<file path="src/rtl/pws_pkg.sv">
// Shared definitions for the pulse-width scaler: FSM encodings and width helpers.
package pws_pkg;

  localparam logic [2:0] ST_IDLE = 3'd0;
  localparam logic [2:0] ST_HOLD = 3'd1;
  localparam logic [2:0] ST_MUL  = 3'd2;
  localparam logic [2:0] ST_DIV  = 3'd3;
  localparam logic [2:0] ST_ADD  = 3'd4;
  localparam logic [2:0] ST_SEND = 3'd5;
  localparam logic [2:0] ST_DONE = 3'd6;

  function automatic int clog2(input int n);
    int r;
    r = 0;
    for (int v = 1; v < n; v = v << 1) r++;
    return r;
  endfunction

  // Channel index width; a single channel still gets a 1-bit ch_out.
  function automatic int ch_w(input int n);
    return (n > 1) ? clog2(n) : 1;
  endfunction

  function automatic int prod_w(input int in_w, input int out_w);
    return in_w + out_w;
  endfunction

  function automatic int wrap_add(input int a, input int b, input int n);
    int s;
    s = a + b;
    return (s >= n) ? s - n : s;
  endfunction

endpackage

</file>
<file path="src/rtl/pws_seq_divider.sv">
// Restoring divider: one quotient bit per cycle, W iterations, done pulses when the quotient is final.
module pws_seq_divider #(
  parameter int W = 40
) (
  input  logic         clk,
  input  logic         rst,
  input  logic         start,
  input  logic [W-1:0] dividend,
  input  logic [W-1:0] divisor,
  output logic         busy,
  output logic         done,
  output logic [W-1:0] quotient
);

  localparam int CW = $clog2(W + 1);

  logic [W-1:0]  rem_q, rem_d;
  logic [W-1:0]  q_q, q_d;
  logic [CW-1:0] cnt_q, cnt_d;
  logic          busy_q, busy_d;
  logic          done_q, done_d;
  logic [W:0]    trial;

  // q_q shifts dividend bits out the top while quotient bits enter at the bottom.
  always_comb begin
    rem_d  = rem_q;
    q_d    = q_q;
    cnt_d  = cnt_q;
    busy_d = busy_q;
    done_d = 1'b0;
    trial  = {rem_q, q_q[W-1]};
    if (start) begin
      rem_d  = '0;
      q_d    = dividend;
      cnt_d  = CW'(W);
      busy_d = 1'b1;
    end else if (busy_q) begin
      if (trial >= {1'b0, divisor}) begin
        rem_d = W'(trial - {1'b0, divisor});
        q_d   = {q_q[W-2:0], 1'b1};
      end else begin
        rem_d = trial[W-1:0];
        q_d   = {q_q[W-2:0], 1'b0};
      end
      cnt_d = cnt_q - 1'b1;
      if (cnt_q == CW'(1)) begin
        busy_d = 1'b0;
        done_d = 1'b1;
      end
    end
  end

  always_ff @(posedge clk or posedge rst) begin
    if (rst) begin
      rem_q  <= '0;
      q_q    <= '0;
      cnt_q  <= '0;
      busy_q <= 1'b0;
      done_q <= 1'b0;
    end else begin
      rem_q  <= rem_d;
      q_q    <= q_d;
      cnt_q  <= cnt_d;
      busy_q <= busy_d;
      done_q <= done_d;
    end
  end

  assign busy     = busy_q;
  assign done     = done_q;
  assign quotient = q_q;

endmodule

</file>
<file path="src/rtl/pulse_width_scaler_mc.sv">
// Multi-channel pulse-width scaler: round-robin grant, then Y = NUMERATOR*X/DENOMINATOR + OFFSET
// through a shared multiplier and sequential divider, delivered over a 4-phase handshake.
module pulse_width_scaler_mc
  import pws_pkg::*;
#(
  parameter int               CH          = 2,
  parameter int               IN_W        = 8,
  parameter int               OUT_W       = 32,
  parameter logic [OUT_W-1:0] NUMERATOR   = 'hABE0,
  parameter logic [OUT_W-1:0] DENOMINATOR = 'hFF,
  parameter logic [OUT_W-1:0] OFFSET      = 'hD0FC,
  parameter bit               SATURATE    = 1'b1
) (
  input  logic                  clk,
  input  logic                  rst,
  input  logic [CH-1:0]         rdy_in,
  input  logic [CH*IN_W-1:0]    request,
  output logic [CH-1:0]         akn_out,
  output logic                  rdy_out,
  input  logic                  akn_in,
  output logic [OUT_W-1:0]      time_output,
  output logic [ch_w(CH)-1:0]   ch_out,
  output logic                  sat_out
);

  localparam int CW     = ch_w(CH);
  localparam int PROD_W = prod_w(IN_W, OUT_W);
  localparam logic [PROD_W:0] MAX_OUT = {{(PROD_W + 1 - OUT_W){1'b0}}, {OUT_W{1'b1}}};

  if (DENOMINATOR == '0) begin : g_bad_denom
    $error("pulse_width_scaler_mc: DENOMINATOR must be nonzero");
  end
  if (CH < 1 || CH > 8) begin : g_bad_ch
    $error("pulse_width_scaler_mc: CH must be 1..8");
  end

  logic [2:0]        state_q, state_d;
  logic [CW-1:0]     ptr_q, ptr_d;
  logic [CW-1:0]     ch_q, ch_d;
  logic [IN_W-1:0]   data_q, data_d;
  logic [CH-1:0]     akn_q, akn_d;
  logic              rdy_q, rdy_d;
  logic              sat_q, sat_d;
  logic [OUT_W-1:0]  time_q, time_d;

  logic              gnt_vld;
  logic [CW-1:0]     gnt_idx;
  logic [IN_W-1:0]   gnt_data;
  logic              sel_rdy;
  logic [PROD_W-1:0] product, quotient;
  logic [PROD_W:0]   sum;
  logic              div_start, div_busy, div_done;

  // Walk downward so the lowest index at or after the pointer is the last (winning) assignment.
  always_comb begin
    gnt_vld  = 1'b0;
    gnt_idx  = '0;
    gnt_data = '0;
    sel_rdy  = 1'b0;
    for (int k = CH - 1; k >= 0; k--) begin
      if (rdy_in[wrap_add(int'(ptr_q), k, CH)]) begin
        gnt_vld = 1'b1;
        gnt_idx = CW'(wrap_add(int'(ptr_q), k, CH));
      end
    end
    for (int i = 0; i < CH; i++) begin
      if (gnt_idx == CW'(i)) gnt_data = request[i*IN_W +: IN_W];
      if (ch_q == CW'(i))    sel_rdy  = rdy_in[i];
    end
  end

  always_ff @(posedge clk or posedge rst) begin
    if (rst) state_q <= ST_IDLE;
    else     state_q <= state_d;
  end

  always_comb begin
    state_d = state_q;
    case (state_q)
      ST_IDLE: if (gnt_vld) state_d = ST_HOLD;
      ST_HOLD: if (!sel_rdy) state_d = ST_MUL;
      ST_MUL:  state_d = ST_DIV;
      ST_DIV:  if (div_done && !div_busy) state_d = ST_ADD;
      ST_ADD:  state_d = ST_SEND;
      ST_SEND: if (akn_in) state_d = ST_DONE;
      ST_DONE: if (!akn_in) state_d = ST_IDLE;
      default: state_d = ST_IDLE;
    endcase
  end

  always_comb begin
    ptr_d     = ptr_q;
    ch_d      = ch_q;
    data_d    = data_q;
    akn_d     = akn_q;
    rdy_d     = rdy_q;
    sat_d     = sat_q;
    time_d    = time_q;
    div_start = 1'b0;
    product   = {{IN_W{1'b0}}, NUMERATOR} * {{OUT_W{1'b0}}, data_q};
    sum       = {1'b0, quotient} + {{(PROD_W + 1 - OUT_W){1'b0}}, OFFSET};
    case (state_q)
      ST_IDLE: if (gnt_vld) begin
        data_d = gnt_data;
        ch_d   = gnt_idx;
        for (int i = 0; i < CH; i++) akn_d[i] = (gnt_idx == CW'(i));
        time_d = '0;
        sat_d  = 1'b0;
        ptr_d  = CW'(wrap_add(int'(gnt_idx), 1, CH));
      end
      ST_HOLD: if (!sel_rdy) akn_d = '0;
      // Divider captures the product on the same edge the FSM moves to DIV.
      ST_MUL:  div_start = 1'b1;
      ST_ADD: begin
        rdy_d = 1'b1;
        if (sum > MAX_OUT) begin
          sat_d  = 1'b1;
          time_d = SATURATE ? {OUT_W{1'b1}} : sum[OUT_W-1:0];
        end else begin
          time_d = sum[OUT_W-1:0];
        end
      end
      ST_SEND: if (akn_in) rdy_d = 1'b0;
      default: ;
    endcase
  end

  always_ff @(posedge clk or posedge rst) begin
    if (rst) begin
      ptr_q  <= '0;
      ch_q   <= '0;
      data_q <= '0;
      akn_q  <= '0;
      rdy_q  <= 1'b0;
      sat_q  <= 1'b0;
      time_q <= '0;
    end else begin
      ptr_q  <= ptr_d;
      ch_q   <= ch_d;
      data_q <= data_d;
      akn_q  <= akn_d;
      rdy_q  <= rdy_d;
      sat_q  <= sat_d;
      time_q <= time_d;
    end
  end

  pws_seq_divider #(.W(PROD_W)) u_div (
    .clk      (clk),
    .rst      (rst),
    .start    (div_start),
    .dividend (product),
    .divisor  ({{IN_W{1'b0}}, DENOMINATOR}),
    .busy     (div_busy),
    .done     (div_done),
    .quotient (quotient)
  );

  assign akn_out     = akn_q;
  assign rdy_out     = rdy_q;
  assign time_output = time_q;
  assign ch_out      = ch_q;
  assign sat_out     = sat_q;

endmodule

</file>
<file path="config.mk">
export PLATFORM = ihp-sg13g2
export DESIGN_NAME = pulse_width_scaler_mc
export DESIGN_NICKNAME = d
export VERILOG_FILES = /design/src/rtl/pws_pkg.sv /design/src/rtl/pws_seq_divider.sv /design/src/rtl/pulse_width_scaler_mc.sv
export SDC_FILE = /design/constraint.sdc
export NUM_CORES = 1
export LEC_CHECK = 0
export BUFFER_PORTS_ARGS = -buffer_cell sg13g2_buf_1
export CORE_MARGIN = 20
export CORE_UTILIZATION = 55
export CTS_BUF_LIST = sg13g2_buf_8
export DETAILED_ROUTE_END_ITERATION = 7
export PLACE_DENSITY_LB_ADDON = 0.1
export SLEW_MARGIN = 20
export SYNTH_ARGS = -nofsm -noshare
export SYNTH_HDL_FRONTEND = slang
export SYNTH_HIERARCHICAL = 1
export SYNTH_SLANG_ARGS = --single-unit
</file>
<file path="constraint.sdc">
create_clock -name clk -period 3.1 [get_ports clk]
set_input_delay 0.62 -clock clk [delete_from_list [all_inputs] [get_ports clk]]
set_output_delay 0.62 -clock clk [all_outputs]
set_load 0.005 [all_outputs]
</file>
<file path="ihp-sg13g2_excerpts/config.mk">
# From ihp-sg13g2/config.mk (excerpt)
# The design's config.mk overrides what is set with ?=.
export DONT_USE_CELLS += \
sg13g2_lgcp_1 \
sg13g2_sighold \
sg13g2_slgcp_1 \
sg13g2_dfrbp_2
export IO_PLACER_V ?= Metal2
export IO_PLACER_H ?= Metal3
export MIN_ROUTING_LAYER    ?= Metal2
export MAX_ROUTING_LAYER    ?= Metal5
</file>
<file path="ihp-sg13g2_excerpts/tech.lef">
# From ihp-sg13g2/lef/sg13g2_tech.lef (excerpt)
LAYER Metal2
  TYPE ROUTING ;
  DIRECTION VERTICAL ;
  PITCH 0.48 ;
  WIDTH 0.20 ;
END Metal2
LAYER Metal3
  TYPE ROUTING ;
  DIRECTION HORIZONTAL ;
  PITCH 0.42 ;
  WIDTH 0.20 ;
END Metal3
LAYER Metal4
  TYPE ROUTING ;
  DIRECTION VERTICAL ;
  PITCH 0.48 ;
  WIDTH 0.20 ;
END Metal4
LAYER Metal5
  TYPE ROUTING ;
  DIRECTION HORIZONTAL ;
  PITCH 0.42 ;
  WIDTH 0.20 ;
END Metal5
# From ihp-sg13g2/lef/sg13g2_stdcell.lef (excerpt)
SITE CoreSite
  CLASS CORE ;
  SIZE 0.48 BY 3.78 ;
END CoreSite
</file>
<file path="ihp-sg13g2_excerpts/setRC.tcl">
# From ihp-sg13g2/setRC.tcl (excerpt)
# Resistance in kohm and capacitance in pF, per um of wire. Final timing uses extracted values instead.
set_layer_rc -layer Metal2 -resistance 2.53519E-03 -capacitance 1.69121E-04
set_layer_rc -layer Metal3 -resistance 1.54329E-03 -capacitance 1.82832E-04
set_layer_rc -layer Metal4 -resistance 6.31424E-04 -capacitance 1.66454E-04
set_layer_rc -layer Metal5 -resistance 6.84051E-04 -capacitance 8.57431E-05
set_wire_rc -signal -resistance 2.07259E-03 -capacitance 1.73072E-04
set_wire_rc -clock -resistance 2.48603E-03 -capacitance 1.44812E-04
</file>
<file path="ihp-sg13g2_excerpts/cells.lib">
/* An excerpt, not the whole library; the values are those that the flow read. It holds, for a
   selection of cell families, the type with the most instances after synthesis (run 1). It also
   covers part of the worst setup path after layout (run 1). Delay tables are given for some arcs of
   that path, cut to the rows and columns near its slews and loads. Of an arc's conditions, only
   those that set its delay on the path are kept. Further tables are examples, with their first few
   index points only. Other cells, attributes and tables are omitted. */
/* ihp-sg13g2/lib/sg13g2_stdcell_typ_1p20V_25C.lib */
library (sg13g2_stdcell_typ_1p20V_25C) {
  delay_model : table_lookup;
  capacitive_load_unit (1,pf);
  leakage_power_unit : "1pW";
  time_unit : "1ns";
  voltage_unit : "1V";
  nom_temperature : 25;
  nom_voltage : 1.2;
  operating_conditions (sg13g2_stdcell_typ_1p20V_25C) {
    process : 1;
    temperature : 25;
    voltage : 1.2;
  }
  power_lut_template (POWER_7x7ds1) {
    variable_1 : input_transition_time;
    variable_2 : total_output_net_capacitance;
  }
  lu_table_template (TIMING_DELAY_7x7ds1) {
    variable_1 : input_net_transition;
    variable_2 : total_output_net_capacitance;
  }
  power_lut_template (passive_POWER_7x1ds1) {
    variable_1 : input_transition_time;
  }
  cell (sg13g2_a21oi_1) {
    area : 9.072;
    cell_leakage_power : 114.477;
    pin (Y) {
      direction : "output";
      function : "!((A1*A2)+B1)";
      max_capacitance : 0.3;
    }
    pin (A1) {
      direction : "input";
      capacitance : 0.00301392;
    }
    pin (A2) {
      direction : "input";
      capacitance : 0.00304949;
    }
    pin (B1) {
      direction : "input";
      capacitance : 0.00287829;
    }
  }
  cell (sg13g2_buf_2) {
    area : 9.072;
    pin (X) {
      direction : "output";
      function : "A";
      max_capacitance : 0.6;
      timing () {
        related_pin : "A";
        timing_sense : positive_unate;
        timing_type : combinational;
        cell_rise (TIMING_DELAY_7x7ds1) {
          index_1 ("0.174, 0.3294");
          index_2 ("0.001, 0.0468, 0.078");
          values ( \
            "0.117733, 0.190429, 0.234213", \
            "0.152792, 0.229717, 0.272788" \
          );
        }
      }
    }
    pin (A) {
      direction : "input";
      capacitance : 0.00261926;
    }
  }
  cell (sg13g2_dfrbpq_1) {
    area : 48.9888;
    cell_leakage_power : 510.516;
    pin (Q) {
      direction : "output";
      function : "IQ";
      max_capacitance : 0.3;
      timing () {
        related_pin : "CLK";
        timing_sense : non_unate;
        timing_type : rising_edge;
        cell_rise (TIMING_DELAY_7x7ds1) {
          index_1 ("0.0186, 0.0966");
          index_2 ("0.001, 0.0234, 0.039");
          values ( \
            "0.156312, 0.221556, 0.264872", \
            "0.193883, 0.259702, 0.303134" \
          );
        }
      }
    }
    pin (CLK) {
      direction : "input";
      capacitance : 0.00276968;
      internal_power () {
        rise_power (passive_POWER_7x1ds1) {
          index_1 ("0.0186, 0.0966");
          values ( \
            "0.0110468, 0.0106605" \
          );
        }
      }
    }
    pin (D) {
      direction : "input";
      capacitance : 0.00141962;
    }
    pin (RESET_B) {
      direction : "input";
      capacitance : 0.00508666;
    }
    ff (IQ,IQN) {
      clear : "RESET_B'";
      clocked_on : "CLK";
      next_state : "D";
    }
  }
  cell (sg13g2_inv_1) {
    area : 5.4432;
    pin (Y) {
      direction : "output";
      function : "!(A)";
      max_capacitance : 0.3;
      timing () {
        related_pin : "A";
        timing_sense : negative_unate;
        timing_type : combinational;
        cell_fall (TIMING_DELAY_7x7ds1) {
          index_1 ("0.0186, 0.0966");
          index_2 ("0.001, 0.0234, 0.039");
          values ( \
            "0.0198838, 0.0721482, 0.106608", \
            "0.0396842, 0.11785, 0.155482" \
          );
        }
      }
    }
    pin (A) {
      direction : "input";
      capacitance : 0.00286745;
    }
  }
  cell (sg13g2_nand2_1) {
    area : 7.2576;
    cell_leakage_power : 81.2456;
    pin (Y) {
      direction : "output";
      function : "!(A*B)";
      max_capacitance : 0.3;
    }
    pin (A) {
      direction : "input";
      capacitance : 0.00288593;
    }
    pin (B) {
      direction : "input";
      capacitance : 0.00297812;
    }
  }
  cell (sg13g2_nor4_2) {
    area : 21.7728;
    pin (Y) {
      direction : "output";
      function : "!(A+B+C+D)";
      max_capacitance : 0.6;
      timing () {
        related_pin : "D";
        timing_sense : negative_unate;
        timing_type : combinational;
        cell_fall (TIMING_DELAY_7x7ds1) {
          index_1 ("0.174, 0.3294, 0.6408");
          index_2 ("0.001, 0.0468");
          values ( \
            "0.0596324, 0.158041", \
            "0.0744208, 0.210536", \
            "0.0919074, 0.287068" \
          );
        }
      }
    }
    pin (A) {
      direction : "input";
      capacitance : 0.00575888;
    }
    pin (B) {
      direction : "input";
      capacitance : 0.00571716;
    }
    pin (C) {
      direction : "input";
      capacitance : 0.00567206;
    }
    pin (D) {
      direction : "input";
      capacitance : 0.00553397;
    }
  }
  cell (sg13g2_o21ai_1) {
    area : 9.072;
    cell_leakage_power : 126.64;
    pin (Y) {
      direction : "output";
      function : "!((A1+A2)*B1)";
      max_capacitance : 0.3;
      internal_power () {
        related_pin : "B1";
        rise_power (POWER_7x7ds1) {
          index_1 ("0.0186, 0.0966, 0.174");
          index_2 ("0.001, 0.0234");
          values ( \
            "0.00172614, 0.00224959", \
            "0.00156982, 0.00200902", \
            "0.00172095, 0.00186158" \
          );
        }
      }
    }
    pin (A1) {
      direction : "input";
      capacitance : 0.00337155;
    }
    pin (A2) {
      direction : "input";
      capacitance : 0.0033406;
    }
    pin (B1) {
      direction : "input";
      capacitance : 0.00320963;
    }
  }
  cell (sg13g2_or4_1) {
    area : 14.5152;
    pin (X) {
      direction : "output";
      function : "(A+B+C+D)";
      max_capacitance : 0.3;
      timing () {
        related_pin : "D";
        timing_sense : positive_unate;
        timing_type : combinational;
        cell_fall (TIMING_DELAY_7x7ds1) {
          index_1 ("0.0186, 0.0966");
          index_2 ("0.001, 0.0234");
          values ( \
            "0.140717, 0.227439", \
            "0.166576, 0.253652" \
          );
        }
      }
    }
    pin (A) {
      direction : "input";
      capacitance : 0.00258785;
    }
    pin (B) {
      direction : "input";
      capacitance : 0.00249715;
    }
    pin (C) {
      direction : "input";
      capacitance : 0.00246439;
    }
    pin (D) {
      direction : "input";
      capacitance : 0.00238229;
    }
  }
  cell (sg13g2_xnor2_1) {
    area : 14.5152;
    pin (Y) {
      direction : "output";
      function : "!(A^B)";
      max_capacitance : 0.3;
      timing () {
        related_pin : "B";
        timing_sense : positive_unate;
        timing_type : combinational;
        when : "A";
        cell_rise (TIMING_DELAY_7x7ds1) {
          index_1 ("0.0186, 0.0966, 0.174");
          index_2 ("0.001, 0.0234");
          values ( \
            "0.0680719, 0.134896", \
            "0.100331, 0.168662", \
            "0.121679, 0.190904" \
          );
        }
      }
    }
    pin (A) {
      direction : "input";
      capacitance : 0.00562179;
    }
    pin (B) {
      direction : "input";
      capacitance : 0.00508831;
    }
  }
}
</file>
## Word-level counts from Yosys, hierarchy flattened

Index checks and enable logic that the tools add are counted.

- $add $sub $neg: 8
- Multiply operators: 1
- $lt $le $gt $ge: 7
- Equality and inequality tests: 13
- Mux-type cells: 47
- Bitwise operators: 1
- Reduce and logical (&&, ||, !) cells: 13

Operator list:

| operator | number |
|---|---|
| 40-bit two-way mux | 5 |
| 32-bit two-way mux | 4 |
| 32-bit by 3-bit < comparator with 1-bit output (second input constant) | 2 |
| 32-bit case mux with 2 select lines | 1 |
| 40-bit by 16-bit adder with 41-bit output (second input constant) | 1 |
| 41-bit by 8-bit >= comparator with 1-bit output (second input constant) | 1 |
| 41-bit by 32-bit > comparator with 1-bit output (second input constant) | 1 |
| 40-bit by 8-bit subtractor with 40-bit output (second input constant) | 1 |
| 1-bit two-way mux | 23 |
| 3-bit case mux with 7 select lines | 1 |
| 11-bit by 8-bit multiplier with 19-bit output (first input constant) | 1 |
| 3-bit two-way mux | 5 |
| 6-bit two-way mux | 2 |
| 2-bit != test (second input constant) | 6 |
| 3-bit equality test (second input constant) | 3 |
| 8-bit two-way mux | 1 |
| 2-bit nonzero test | 4 |
| 3-bit by 2-bit equality test with 1-bit output (second input constant) | 2 |
| 6-bit by 1-bit equality test with 1-bit output (second input constant) | 1 |
| 2-bit AND reduction | 3 |
| 3-bit AND reduction | 2 |
| 6-bit by 1-bit subtractor with 6-bit output (second input constant) | 1 |
| 5-bit AND reduction | 1 |
| 1-bit by 1-bit adder with 2-bit output (second input constant) | 2 |
| other kinds (13) | 16 |

- Flip-flop bits (word level): 137
- Input port bits: 21
- Output and inout bits: 37
- Word-level logic and storage cells: 103

## Logic depth before layout (Yosys ltp)

Gate-level depths: netlist (run 1).

- Word-level depth: 11
- Mapped depth: 18
- Gate-level depth less buffers: 14

## Hierarchy

The synthesis (run 1) kept the hierarchy.

By module, submodules not included:

| module | times used | cells an instance | area an instance (µm²) | sequential area each (µm²) |
|---|---|---|---|---|
| pws_seq_divider | 1 | 907 | 12152.8 | 4311.0 |
| pulse_width_scaler_mc | 1 | 887 | 10876.6 | 2400.5 |

## Worst setup path before layout (run 1)

Ideal clock, no wire load.

- Path kind: register to register
- Start: register data_q[6]
- End: register u_div.q_q[19] (netlist: u_div/quotient[19])
- Library setup time: 128 ps
- Data arrival time: 2009 ps
- Data required time: 2972 ps
- Slack: 963 ps
- Cell stages (with the launch flop): 16
- Path buffers: 1
- Period minus slack after synthesis: 2137 ps
- Path through: dfrbpq_1 buf_8 o21ai_1 mux2_1 o21ai_1 nand2_1 or4_1 a221oi_1 nor2_1 nor3_2 nor2_1 a221oi_1 nand2_1 mux2_1 nand2_1 o21ai_1

- Longest elaborated chain between the ends: 2

RTL lines:

| element | line | text |
|---|---|---|
| start, declared | pulse_width_scaler_mc.sv:40 | `logic [IN_W-1:0] data_q, data_d;` |
| start signal, assigned | pulse_width_scaler_mc.sv:140 | `data_q <= data_d;` |
| 11-bit by 8-bit multiplier with 19-bit output | pulse_width_scaler_mc.sv:100 | `product = {{IN_W{1'b0}}, NUMERATOR} * {{OUT_W{1'b0}}, data_q};` |
| via product[19] | pulse_width_scaler_mc.sv:50 | `logic [PROD_W-1:0] product, quotient;` |
| 40-bit two-way mux | pws_seq_divider.sv:32 | `if (start) begin` |
| end signal, assigned | pws_seq_divider.sv:62 | `q_q <= q_d;` |
| end, declared | pws_seq_divider.sv:18 | `logic [W-1:0] q_q, q_d;` |

The timed path passes the listed nets, and every way through them passes these cells.
A chain may end at the register's enable or synchronous reset.

## Final worst setup path (run 1)

- Start: register data_q[2]
- End: register u_div.q_q[16] (netlist: u_div/quotient[16])

Same word-level chain as after synthesis.

## Cells and area after synthesis (run 1), for the excerpt's cell types

Instances and area:

| cell type | number | area (µm²) |
|---|---|---|
| o21ai_1 | 217 | 1968.6 |
| nand2_1 | 157 | 1139.4 |
| a21oi_1 | 151 | 1369.9 |
| dfrbpq_1 | 137 | 6711.5 |
| xnor2_1 | 110 | 1596.7 |
| inv_1 | 56 | 304.8 |
| buf_2 | 29 | 263.1 |
| nor4_2 | 5 | 108.9 |
| or4_1 | 5 | 72.6 |
| other types (32) | 927 | 9494.0 |
| all cells | 1794 | 23029.4 |

## Worst setup path after layout (run 1), arc by arc

With extracted wires. A load is pins plus wire; the timer also models wire resistance, so a delay can differ from the table's value at that load.

- Path kind: register to register
- Launch clock arrival: 0.3048 ns

Arc by arc:

| cell type | timing arc | edge in and out | wire delay to the input (ns) | input slew (ns) | load (pF) | arc delay (ns) | arrival at the output (ns) |
|---|---|---|---|---|---|---|---|
| dfrbpq_1 | CLK->Q | rise->rise | 0.0000 | 0.0294 | 0.0383 | 0.2678 | 0.5726 |
| buf_1 | A->X | rise->rise | 0.0001 | 0.1602 | 0.0442 | 0.2245 | 0.7972 |
| buf_2 | A->X | rise->rise | 0.0006 | 0.1854 | 0.0323 | 0.1700 | 0.9678 |
| inv_1 | A->Y | rise->fall | 0.0004 | 0.0784 | 0.0199 | 0.0957 | 1.0639 |
| o21ai_1 | A1->Y | fall->rise | 0.0001 | 0.0798 | 0.0357 | 0.3338 | 1.3978 |
| nor2_1 | B->Y | rise->fall | 0.0005 | 0.3731 | 0.0062 | 0.1051 | 1.5034 |
| mux2_1 | A0->X | fall->fall | 0.0001 | 0.0802 | 0.0097 | 0.1513 | 1.6548 |
| or4_1 | D->X | fall->fall | 0.0001 | 0.0535 | 0.0083 | 0.1804 | 1.8353 |
| a221oi_1 | A2->Y | fall->rise | 0.0001 | 0.0570 | 0.0239 | 0.3381 | 2.1735 |
| nor4_2 | D->Y | rise->fall | 0.0007 | 0.3533 | 0.0126 | 0.1114 | 2.2856 |
| a221oi_1 | B1->Y | fall->rise | 0.0001 | 0.0834 | 0.0126 | 0.2223 | 2.5081 |
| nor2_1 | B->Y | rise->fall | 0.0002 | 0.2180 | 0.0076 | 0.0909 | 2.5991 |
| or3_1 | C->X | fall->fall | 0.0000 | 0.0638 | 0.0041 | 0.1397 | 2.7389 |
| nand4_1 | A->Y | fall->rise | 0.0000 | 0.0373 | 0.0074 | 0.0528 | 2.7917 |
| xnor2_1 | B->Y | rise->rise | 0.0001 | 0.0617 | 0.0060 | 0.1011 | 2.8929 |
| nand2_1 | B->Y | rise->fall | 0.0001 | 0.0916 | 0.0043 | 0.0736 | 2.9666 |
| o21ai_1 | B1->Y | fall->rise | 0.0000 | 0.0532 | 0.0016 | 0.0391 | 3.0058 |

- Data arrival time: 3.0058 ns
- Data required time: 3.2729 ns
- Slack: 0.2671 ns

==> flow_metrics.env, run 1 <==
export IMPL_startpoint="data_q[2]"
export IMPL_syn_area_per_cell_um2=12.8
export IMPL_slew_viol_final=0
export IMPL_synth_top_area_share_pct=29.1
export IMPL_worst_pin_slew_ns=0.441
export IMPL_wl_um=47400
export IMPL_fp_dieH_um=245
export IMPL_syn_to_final_growth_pct=10.1
export IMPL_place_hpwl_um=37200
export IMPL_yosysMostFrequentCell="o21ai_1"
export IMPL_cp_cell_sequence="buf_1, buf_2, inv_1, o21ai_1, nor2_1, mux2_1, or4_1, a221oi_1, nor4_2, a221oi_1, nor2_1, or3_1, nand4_1, xnor2_1, nand2_1, o21ai_1"
export IMPL_synthTopCellsByArea="dfrbpq_1, o21ai_1, xnor2_1, a21oi_1, nand2_1"
export IMPL_syn_inst=1794
export IMPL_coreArea_mm2=0.0409
export IMPL_yosys_top_cells_count="o21ai_1, nand2_1, a21oi_1"
export IMPL_gp_congestion=0.556
export IMPL_cts_max_path_buffers=3
export IMPL_die_w_um=245
export IMPL_rr_startpoint="data_q[2]"
export IMPL_drive_above_1_share_pct=6.35
export IMPL_cp_depth=16
export IMPL_wl_per_cell_um=23.0
export IMPL_maxCapViolCount=0
export IMPL_clk_root_buffer_cell="buf_8"
export IMPL_relSlewSlack_pct=82.4
export IMPL_cp_arrival_ns=3.01
export IMPL_reg2reg_slack_ns=0.27
export IMPL_clock_sinks=137
export IMPL_synthFlopType="dfrbpq_1"
export IMPL_max_freq_mhz=353
export IMPL_routed_wl_metal3_um=20200
export IMPL_io_buffers=57
export IMPL_cts_hold_buffers=0
export IMPL_grt_pass1_wl_um=76100
export IMPL_cts_resized=0
export IMPL_ys_seq_area_share_pct=29.1
export IMPL_grt_max_degree=17
export IMPL_drt_pass1_iter_count=5
export IMPL_finalHoldViolCount=0
export IMPL_drt_iter0_markers=880
export IMPL_outcome="finished, violations left"
export IMPL_ys_warn_count=4
export IMPL_wl_metal4_um=2970
export IMPL_slowest_delay_ns=0.34
export IMPL_synth_area_mm2=0.0230
export IMPL_ys_types=41
export IMPL_skew_ns=0.0113
export IMPL_clk_latency_ns=0.30
export IMPL_overflow=0
export IMPL_initial_utilization_pct=56.4
export IMPL_violations="max-fanout violations"
export IMPL_fin_util_pct=62.1
export IMPL_dp_worst_setup_slack_ns=0.355
export IMPL_cts_htree_levels=5
export IMPL_nets=2076
export IMPL_placed_cell_area_mm2=0.0242
export IMPL_antenna_found_initial=0
export IMPL_finalSetupTns_ns=0
export IMPL_critPathSlowestCell="a221oi_1"
export IMPL_synth_top_area_cell="dfrbpq_1"
export IMPL_via_per_inst=6.26
export IMPL_critPathBufInv=3
export IMPL_antenna_left=0
export IMPL_ys_ff_latch=137
export IMPL_worstRegToRegCells=16
export IMPL_grt_pass1_vias=12375
export IMPL_taps=0
export IMPL_rsz0062_at_grt="no"
export IMPL_antennaDiodeCount=0
export IMPL_period_share_pct=91.4
export IMPL_wl_metal2_um=24200
export IMPL_setup_viol=0
export IMPL_cts_tree="done"
export IMPL_critPathLaunchType="flop"
export IMPL_crit_required_ns=3.27
export IMPL_dr_total_vias=12917
export IMPL_period_minus_slack_ns=2.83
export IMPL_crit_end="u_div/quotient[16]"
export IMPL_numCtsBuffers=49
export IMPL_fp_row_count=53
export IMPL_die_area_mm2=0.0598
export IMPL_cp_end_kind="flop"
export IMPL_worstSetupPathType="reg2reg"
export IMPL_cts_setup_buffers=0
export IMPL_hp_class="reg2reg"
export IMPL_ff_latch_area_mm2=0.00671
export IMPL_drv_fanout=1
export IMPL_critPathMaxFanout=8
export IMPL_remaining_drc_errors=0
export IMPL_io_pins=58
export IMPL_fin_ws_ns=0.267
export IMPL_fillers=2287
export IMPL_clk_pin_slew_ns=0.03
export IMPL_track_usage_pct=10.5
export IMPL_r2r_end="u_div/quotient[16]"
export IMPL_multi_input_area_mm2=0.0145
export IMPL_final_area_mm2=0.0254
export IMPL_path_delay_family="compound AO/OA/AOI/OAI gates"
## through the flow
step / hold slack, ns / std cells
2_1_floorplan: 0.267 / 1936
3_3_place_gp: 0.287 / 2004
3_5_place_dp: 0.292 / 2004
4_1_cts: 0.305 / 2062
5_1_grt: 0.320 / 2062
6_report: 0.302 / 2062
## per-layer routing
layer	track usage (%)	vias to the layer above	share of wire, %
Metal5	0	-	0.089
Metal2	26.6	5768	51
Metal1	-	6660	-
Metal4	0.331	7	6.3
Metal3	16.1	482	43
## sequential cells by signal, indices dropped and copies added (netlist names)
register        count
u_div/quotient     40
u_div/rem_q        40
time_output        32
data_q              8
u_div/cnt_q         6
state_q             3
akn_out             2
ch_out              1
ptr_q               1
rdy_out             1
sat_out             1
u_div/busy          1
u_div/done          1
## cells in the final DEF, fill, tap and decap left out, types with 5 or more instances in the layout
cell / count
tiehi: 33
a21o_1: 23
and2_1: 26
nand2b_1: 77
tielo: 111
nand3_1: 43
nand2_1: 157
inv_1: 65
mux2_1: 19
or3_1: 15
buf_2: 6
nor2_2: 20
a21oi_2: 9
nand2_2: 30
nand4_1: 21
a221oi_1: 33
nor4_1: 28
nor4_2: 5
dfrbpq_1: 137
and4_1: 9
and3_1: 5
nand3b_1: 12
xor2_1: 33
xnor2_1: 110
nor2b_1: 105
nor2_1: 129
buf_1: 217
or2_1: 36
a21oi_1: 151
nor3_2: 5
buf_8: 49
o21ai_1: 217
a22oi_1: 69
nor3_1: 45
or4_1: 5
## final cells by class
| cell class | count | area share (%) |
|---|---|---|
| Clock buffer | 49 | 4.56 |
| Clock inverter | 9 | 0.193 |
| Inverter | 57 | 1.23 |
| Multi-Input combinational cell | 1443 | 57.0 |
| Sequential cell | 137 | 26.5 |
| Tie cell | 144 | 4.12 |
| Timing Repair Buffer | 223 | 6.42 |
## cells by family after synthesis
| family | after synthesis | share of synthesized area, % |
|---|---|---|
| AND/OR/NAND/NOR | 778 | 30.5 |
| flip-flops | 137 | 29.1 |
| XOR/XNOR | 143 | 9.01 |
| AO/OA/AOI/OAI | 503 | 21.7 |
| other | 2 | 0.0630 |
| multiplexers | 19 | 1.50 |
| buffers and inverters | 212 | 8.02 |
## worst min-delay path, cell delays in order (launching register included)
cell	delay (ns)
dfrbpq_1	0.17
nand2_1	0.05
nand2_2	0.05
## worst min path at each step
stage               from                 to  slack (ns)  cells past startpoint
2_1_floorplan  data_q[0]  u_div/quotient[5]        0.27                      2
3_3_place_gp     sat_out            sat_out        0.29                      2
3_5_place_dp     sat_out            sat_out        0.29                      2
4_1_cts          sat_out            sat_out        0.30                      2
5_1_grt          sat_out            sat_out        0.32                      2
6_report         sat_out            sat_out        0.30                      2
Power of run 1 is not shown: default switching activity piles up to over one toggle a cycle in this logic, so the estimate is an artifact.
==> inputs of run 2 (changes only) <==
--- a/config.mk
+++ b/config.mk
@@ -7,7 +7,7 @@
 export LEC_CHECK = 0
 export BUFFER_PORTS_ARGS = -buffer_cell sg13g2_buf_1
 export CORE_MARGIN = 20
-export CORE_UTILIZATION = 55
+export CORE_UTILIZATION = 60
 export CTS_BUF_LIST = sg13g2_buf_8
 export DETAILED_ROUTE_END_ITERATION = 7
 export PLACE_DENSITY_LB_ADDON = 0.1
==> flow_metrics.env, run 2 (synthesis gave the netlist of run 1 again) <==
export IMPL_wl_per_cell_um=22.5
export IMPL_dr_total_vias=12947
export IMPL_cts_setup_buffers=0
export IMPL_via_per_inst=6.27
export IMPL_track_usage_pct=11.1
export IMPL_max_freq_mhz=348
export IMPL_grt_max_degree=17
export IMPL_cp_end_kind="flop"
export IMPL_routed_wl_metal3_um=19400
export IMPL_place_hpwl_um=36100
export IMPL_wl_metal4_um=2740
export IMPL_fp_row_count=51
export IMPL_cp_common_cell="o21ai_1"
export IMPL_cts_htree_levels=5
export IMPL_clk_latency_ns=0.31
export IMPL_clock_sinks=137
export IMPL_fillers=1970
export IMPL_worst_pin_slew_ns=0.441
export IMPL_clk_root_buffer_cell="buf_8"
export IMPL_cts_hold_buffers=0
export IMPL_violations="max-fanout violations"
export IMPL_wl_metal2_um=24100
export IMPL_cts_resized=0
export IMPL_die_area_mm2=0.0557
export IMPL_nets=2080
export IMPL_io_pins=58
export IMPL_cp_arrival_ns=3.05
export IMPL_layout_common_cells="buf_1, o21ai_1, nand2_1"
export IMPL_slowest_delay_ns=0.37
export IMPL_worstRegToRegCells=16
export IMPL_hp_class="reg2reg"
export IMPL_outcome="finished, violations left"
export IMPL_cts_max_path_buffers=3
export IMPL_critPathLaunchType="flop"
export IMPL_initial_utilization_pct=61.2
export IMPL_drive_above_1_share_pct=6.24
export IMPL_crit_required_ns=3.28
export IMPL_gp_congestion=0.549
export IMPL_antenna_left=0
export IMPL_wl_um=46400
export IMPL_crit_end="u_div/quotient[20]"
export IMPL_remaining_drc_errors=0
export IMPL_critPathSlowestCell="a22oi_1"
export IMPL_numCtsBuffers=49
export IMPL_slew_viol_final=0
export IMPL_grt_pass1_vias=12585
export IMPL_cts_tree="done"
export IMPL_fp_dieH_um=236
export IMPL_final_common_cell="buf_1"
export IMPL_taps=0
export IMPL_worstSetupPathType="reg2reg"
export IMPL_cp_depth=16
export IMPL_critPathBufInv=2
export IMPL_cp_cell_sequence="buf_1, buf_1, nor2_1, mux2_1, a21oi_1, o21ai_1, a22oi_1, nand2b_1, o21ai_1, a221oi_1, nand2b_1, a221oi_1, nor2b_1, xnor2_1, nand2_1, o21ai_1"
export IMPL_coreArea_mm2=0.0377
export IMPL_io_buffers=57
export IMPL_period_minus_slack_ns=2.87
export IMPL_critPathMaxFanout=8
export IMPL_path_delay_family="compound AO/OA/AOI/OAI gates"
export IMPL_rsz0062_at_grt="no"
export IMPL_die_w_um=236
export IMPL_antenna_found_initial=0
export IMPL_clk_pin_slew_ns=0.03
export IMPL_finalSetupTns_ns=0
export IMPL_setup_viol=0
export IMPL_grt_pass1_wl_um=76200
export IMPL_drv_fanout=1
export IMPL_skew_ns=0.0111
export IMPL_r2r_end="u_div/quotient[20]"
export IMPL_maxCapViolCount=0
export IMPL_syn_to_final_growth_pct=10.2
export IMPL_finalHoldViolCount=0
export IMPL_drt_iter0_markers=957
export IMPL_drt_pass1_iter_count=5
export IMPL_period_share_pct=92.7
export IMPL_rr_startpoint="data_q[4]"
export IMPL_startpoint="data_q[4]"
export IMPL_relSlewSlack_pct=82.4
export IMPL_overflow=0
export IMPL_reg2reg_slack_ns=0.23
export IMPL_antennaDiodeCount=0
## run 2: changes by cell type in the layout (fill, tap and decap cells not counted), sizes merged
cell,change
buf,+4
## run 2: worst min-delay path by stage
stage	slack [ns]	startpoint	cells past startpoint	to
2_1_floorplan	0.27	data_q[0]	2	u_div/quotient[5]
3_3_place_gp	0.29	sat_out	2	sat_out
3_5_place_dp	0.29	sat_out	2	sat_out
4_1_cts	0.31	sat_out	2	sat_out
5_1_grt	0.32	rdy_out	1	rdy_out
6_report	0.30	sat_out	2	sat_out
## run 2: tightest hold or removal path, stage by stage, from the launching register on
cell and delay (ns):
dfrbpq_1 0.17, nand2_1 0.05, nand2_2 0.04
## run 2: metal layers
layer,global-route usage (%),share of wire [%]
Metal3,16.8,42
Metal5,0,0.29
Metal2,28.3,52
Metal4,0.545,5.9
## run 2: final cells by class
class,instances,area (um2),area share [%]
clock inverter,9,49.0,0.193
sequential,137,6710,26.4
multi-input combinational,1443,14500,57.0
tie,144,1050,4.12
inverter,57,312,1.23
clock buffer,49,1160,4.55
timing repair buffer,227,1650,6.52
## run 2: per-stage QoR
stage	hold slack, ns	cells	utilization, %	worst slack [ns]	instance area (um2)
floorplan	0.267	1936	-	0.751	24100
global placement	0.288	2008	64.2	0.365	24200
detailed placement	0.293	2008	64.2	0.313	24200
CTS	0.306	2066	67.4	0.286	25400
global route	0.324	2066	67.4	0.0304	25400
finish	0.300	2066	67.4	0.227	25400
Power of run 2 is left out for the same reason.
==> inputs of run 3 (changes only) <==
--- a/config.mk
+++ b/config.mk
@@ -6,7 +6,7 @@
 export NUM_CORES = 1
 export LEC_CHECK = 0
 export BUFFER_PORTS_ARGS = -buffer_cell sg13g2_buf_1
-export CORE_MARGIN = 20
+export CORE_MARGIN = 17
 export CORE_UTILIZATION = 60
 export CTS_BUF_LIST = sg13g2_buf_8
 export DETAILED_ROUTE_END_ITERATION = 7
==> flow_metrics.env, run 3 (synthesis gave the netlist of run 1 again) <==
export IMPL_rsz0062_at_grt="no"
export IMPL_remaining_drc_errors=0
export IMPL_crit_required_ns=3.28
export IMPL_worst_pin_slew_ns=0.482
export IMPL_cts_tree="done"
export IMPL_clk_root_buffer_cell="buf_8"
export IMPL_io_buffers=57
export IMPL_critPathLaunchType="flop"
export IMPL_track_usage_pct=11.9
export IMPL_finalHoldViolCount=0
export IMPL_multi_input_area_mm2=0.0145
export IMPL_numCtsBuffers=49
export IMPL_taps=0
export IMPL_wl_um=47100
export IMPL_skew_ns=0.0183
export IMPL_placed_cells=2005
export IMPL_cts_resized=0
export IMPL_setup_viol=0
export IMPL_initial_utilization_pct=61.2
export IMPL_place_hpwl_um=36600
export IMPL_ff_latch_area_mm2=0.00671
export IMPL_drive_above_1_share_pct=6.50
export IMPL_critPathMaxFanout=7
export IMPL_wl_metal2_um=24600
export IMPL_grt_max_degree=17
export IMPL_outcome="finished, violations left"
export IMPL_finalSetupTns_ns=0
export IMPL_grt_pass1_vias=12707
export IMPL_cp_end_kind="flop"
export IMPL_syn_to_final_growth_pct=10.2
export IMPL_wl_per_cell_um=22.8
export IMPL_reg2reg_slack_ns=0.30
export IMPL_max_freq_mhz=357
export IMPL_gp_congestion=0.583
export IMPL_worstRegToRegCells=14
export IMPL_coreArea_mm2=0.0377
export IMPL_violations="max-fanout violations"
export IMPL_layout_common_cells="o21ai_1, buf_1, nand2_1"
export IMPL_relSlewSlack_pct=80.8
export IMPL_antennaDiodeCount=0
export IMPL_die_w_um=230
export IMPL_cp_arrival_ns=2.98
export IMPL_cts_max_path_buffers=3
export IMPL_antenna_left=0
export IMPL_via_per_inst=6.32
export IMPL_clk_latency_ns=0.31
export IMPL_fillers=1988
export IMPL_dr_total_vias=13042
export IMPL_hold_depth=2
export IMPL_cts_htree_levels=5
export IMPL_drt_iter0_markers=975
export IMPL_maxCapViolCount=0
export IMPL_cts_hold_buffers=0
export IMPL_io_pins=58
export IMPL_fp_dieH_um=230
export IMPL_drt_pass1_iter_count=5
export IMPL_clock_sinks=137
export IMPL_routed_wl_metal3_um=19500
export IMPL_nets=2077
export IMPL_wl_metal4_um=2990
export IMPL_final_common_cell="o21ai_1"
export IMPL_period_minus_slack_ns=2.80
export IMPL_worstSetupPathType="reg2reg"
export IMPL_cts_setup_buffers=0
export IMPL_period_share_pct=90.3
export IMPL_fp_row_count=51
export IMPL_hp_class="reg2reg"
export IMPL_drv_fanout=1
export IMPL_clk_pin_slew_ns=0.02
export IMPL_antenna_found_initial=0
export IMPL_slew_viol_final=0
export IMPL_die_area_mm2=0.0529
export IMPL_final_cell_count_no_fill=2063
export IMPL_grt_pass1_wl_um=77400
export IMPL_overflow=0
run 3: area by class of cell:
cell class | instances | area share, %
Clock buffer | 49 | 4.55
Clock inverter | 9 | 0.193
Inverter | 57 | 1.23
Multi-Input combinational cell | 1443 | 57.0
Sequential cell | 137 | 26.4
Tie cell | 144 | 4.12
Timing Repair Buffer | 224 | 6.47
run 3: final timing paths:
kind	end	from
setup / recovery	time_output[8]	u_div/quotient[2]
setup reg to reg	time_output[8]	u_div/quotient[2]
min in group asynchronous	u_div/quotient[33]	rst
max in group asynchronous	data_q[1]	rst
hold / removal	sat_out	sat_out
hold reg to reg	sat_out	sat_out
run 3: worst max-delay path: stages (launching register included):
cell and delay, ns:
dfrbpq_1 0.26, nor4_2 0.10, nand3b_1 0.10, nand4_1 0.24
o21ai_1 0.32, a21oi_2 0.16, nand2b_2 0.08, nand4_1 0.28
nor3_2 0.21, nand4_1 0.28, nor2_2 0.11, a21oi_2 0.12
buf_1 0.18, buf_1 0.20, nand2_2 0.05
run 3: metal layers:
metal   part of all wire, %  global-route usage, %
Metal4                  6.3                  0.439
Metal3                   41                   17.9
Metal5                0.051                 0.0133
Metal2                   52                   30.6
run 3: stage by stage:
step	hold WS [ns]	setup slack (ns)	area [um2]	utilization [%]
finish	0.295	0.300	25400	67.4
global route	0.314	0.0710	25400	67.4
CTS	0.296	0.312	25400	67.4
detailed placement	0.288	0.412	24200	64.2
global placement	0.286	0.384	24200	64.2
floorplan	0.267	0.751	24100	-
Power of run 3 is left out for the same reason.
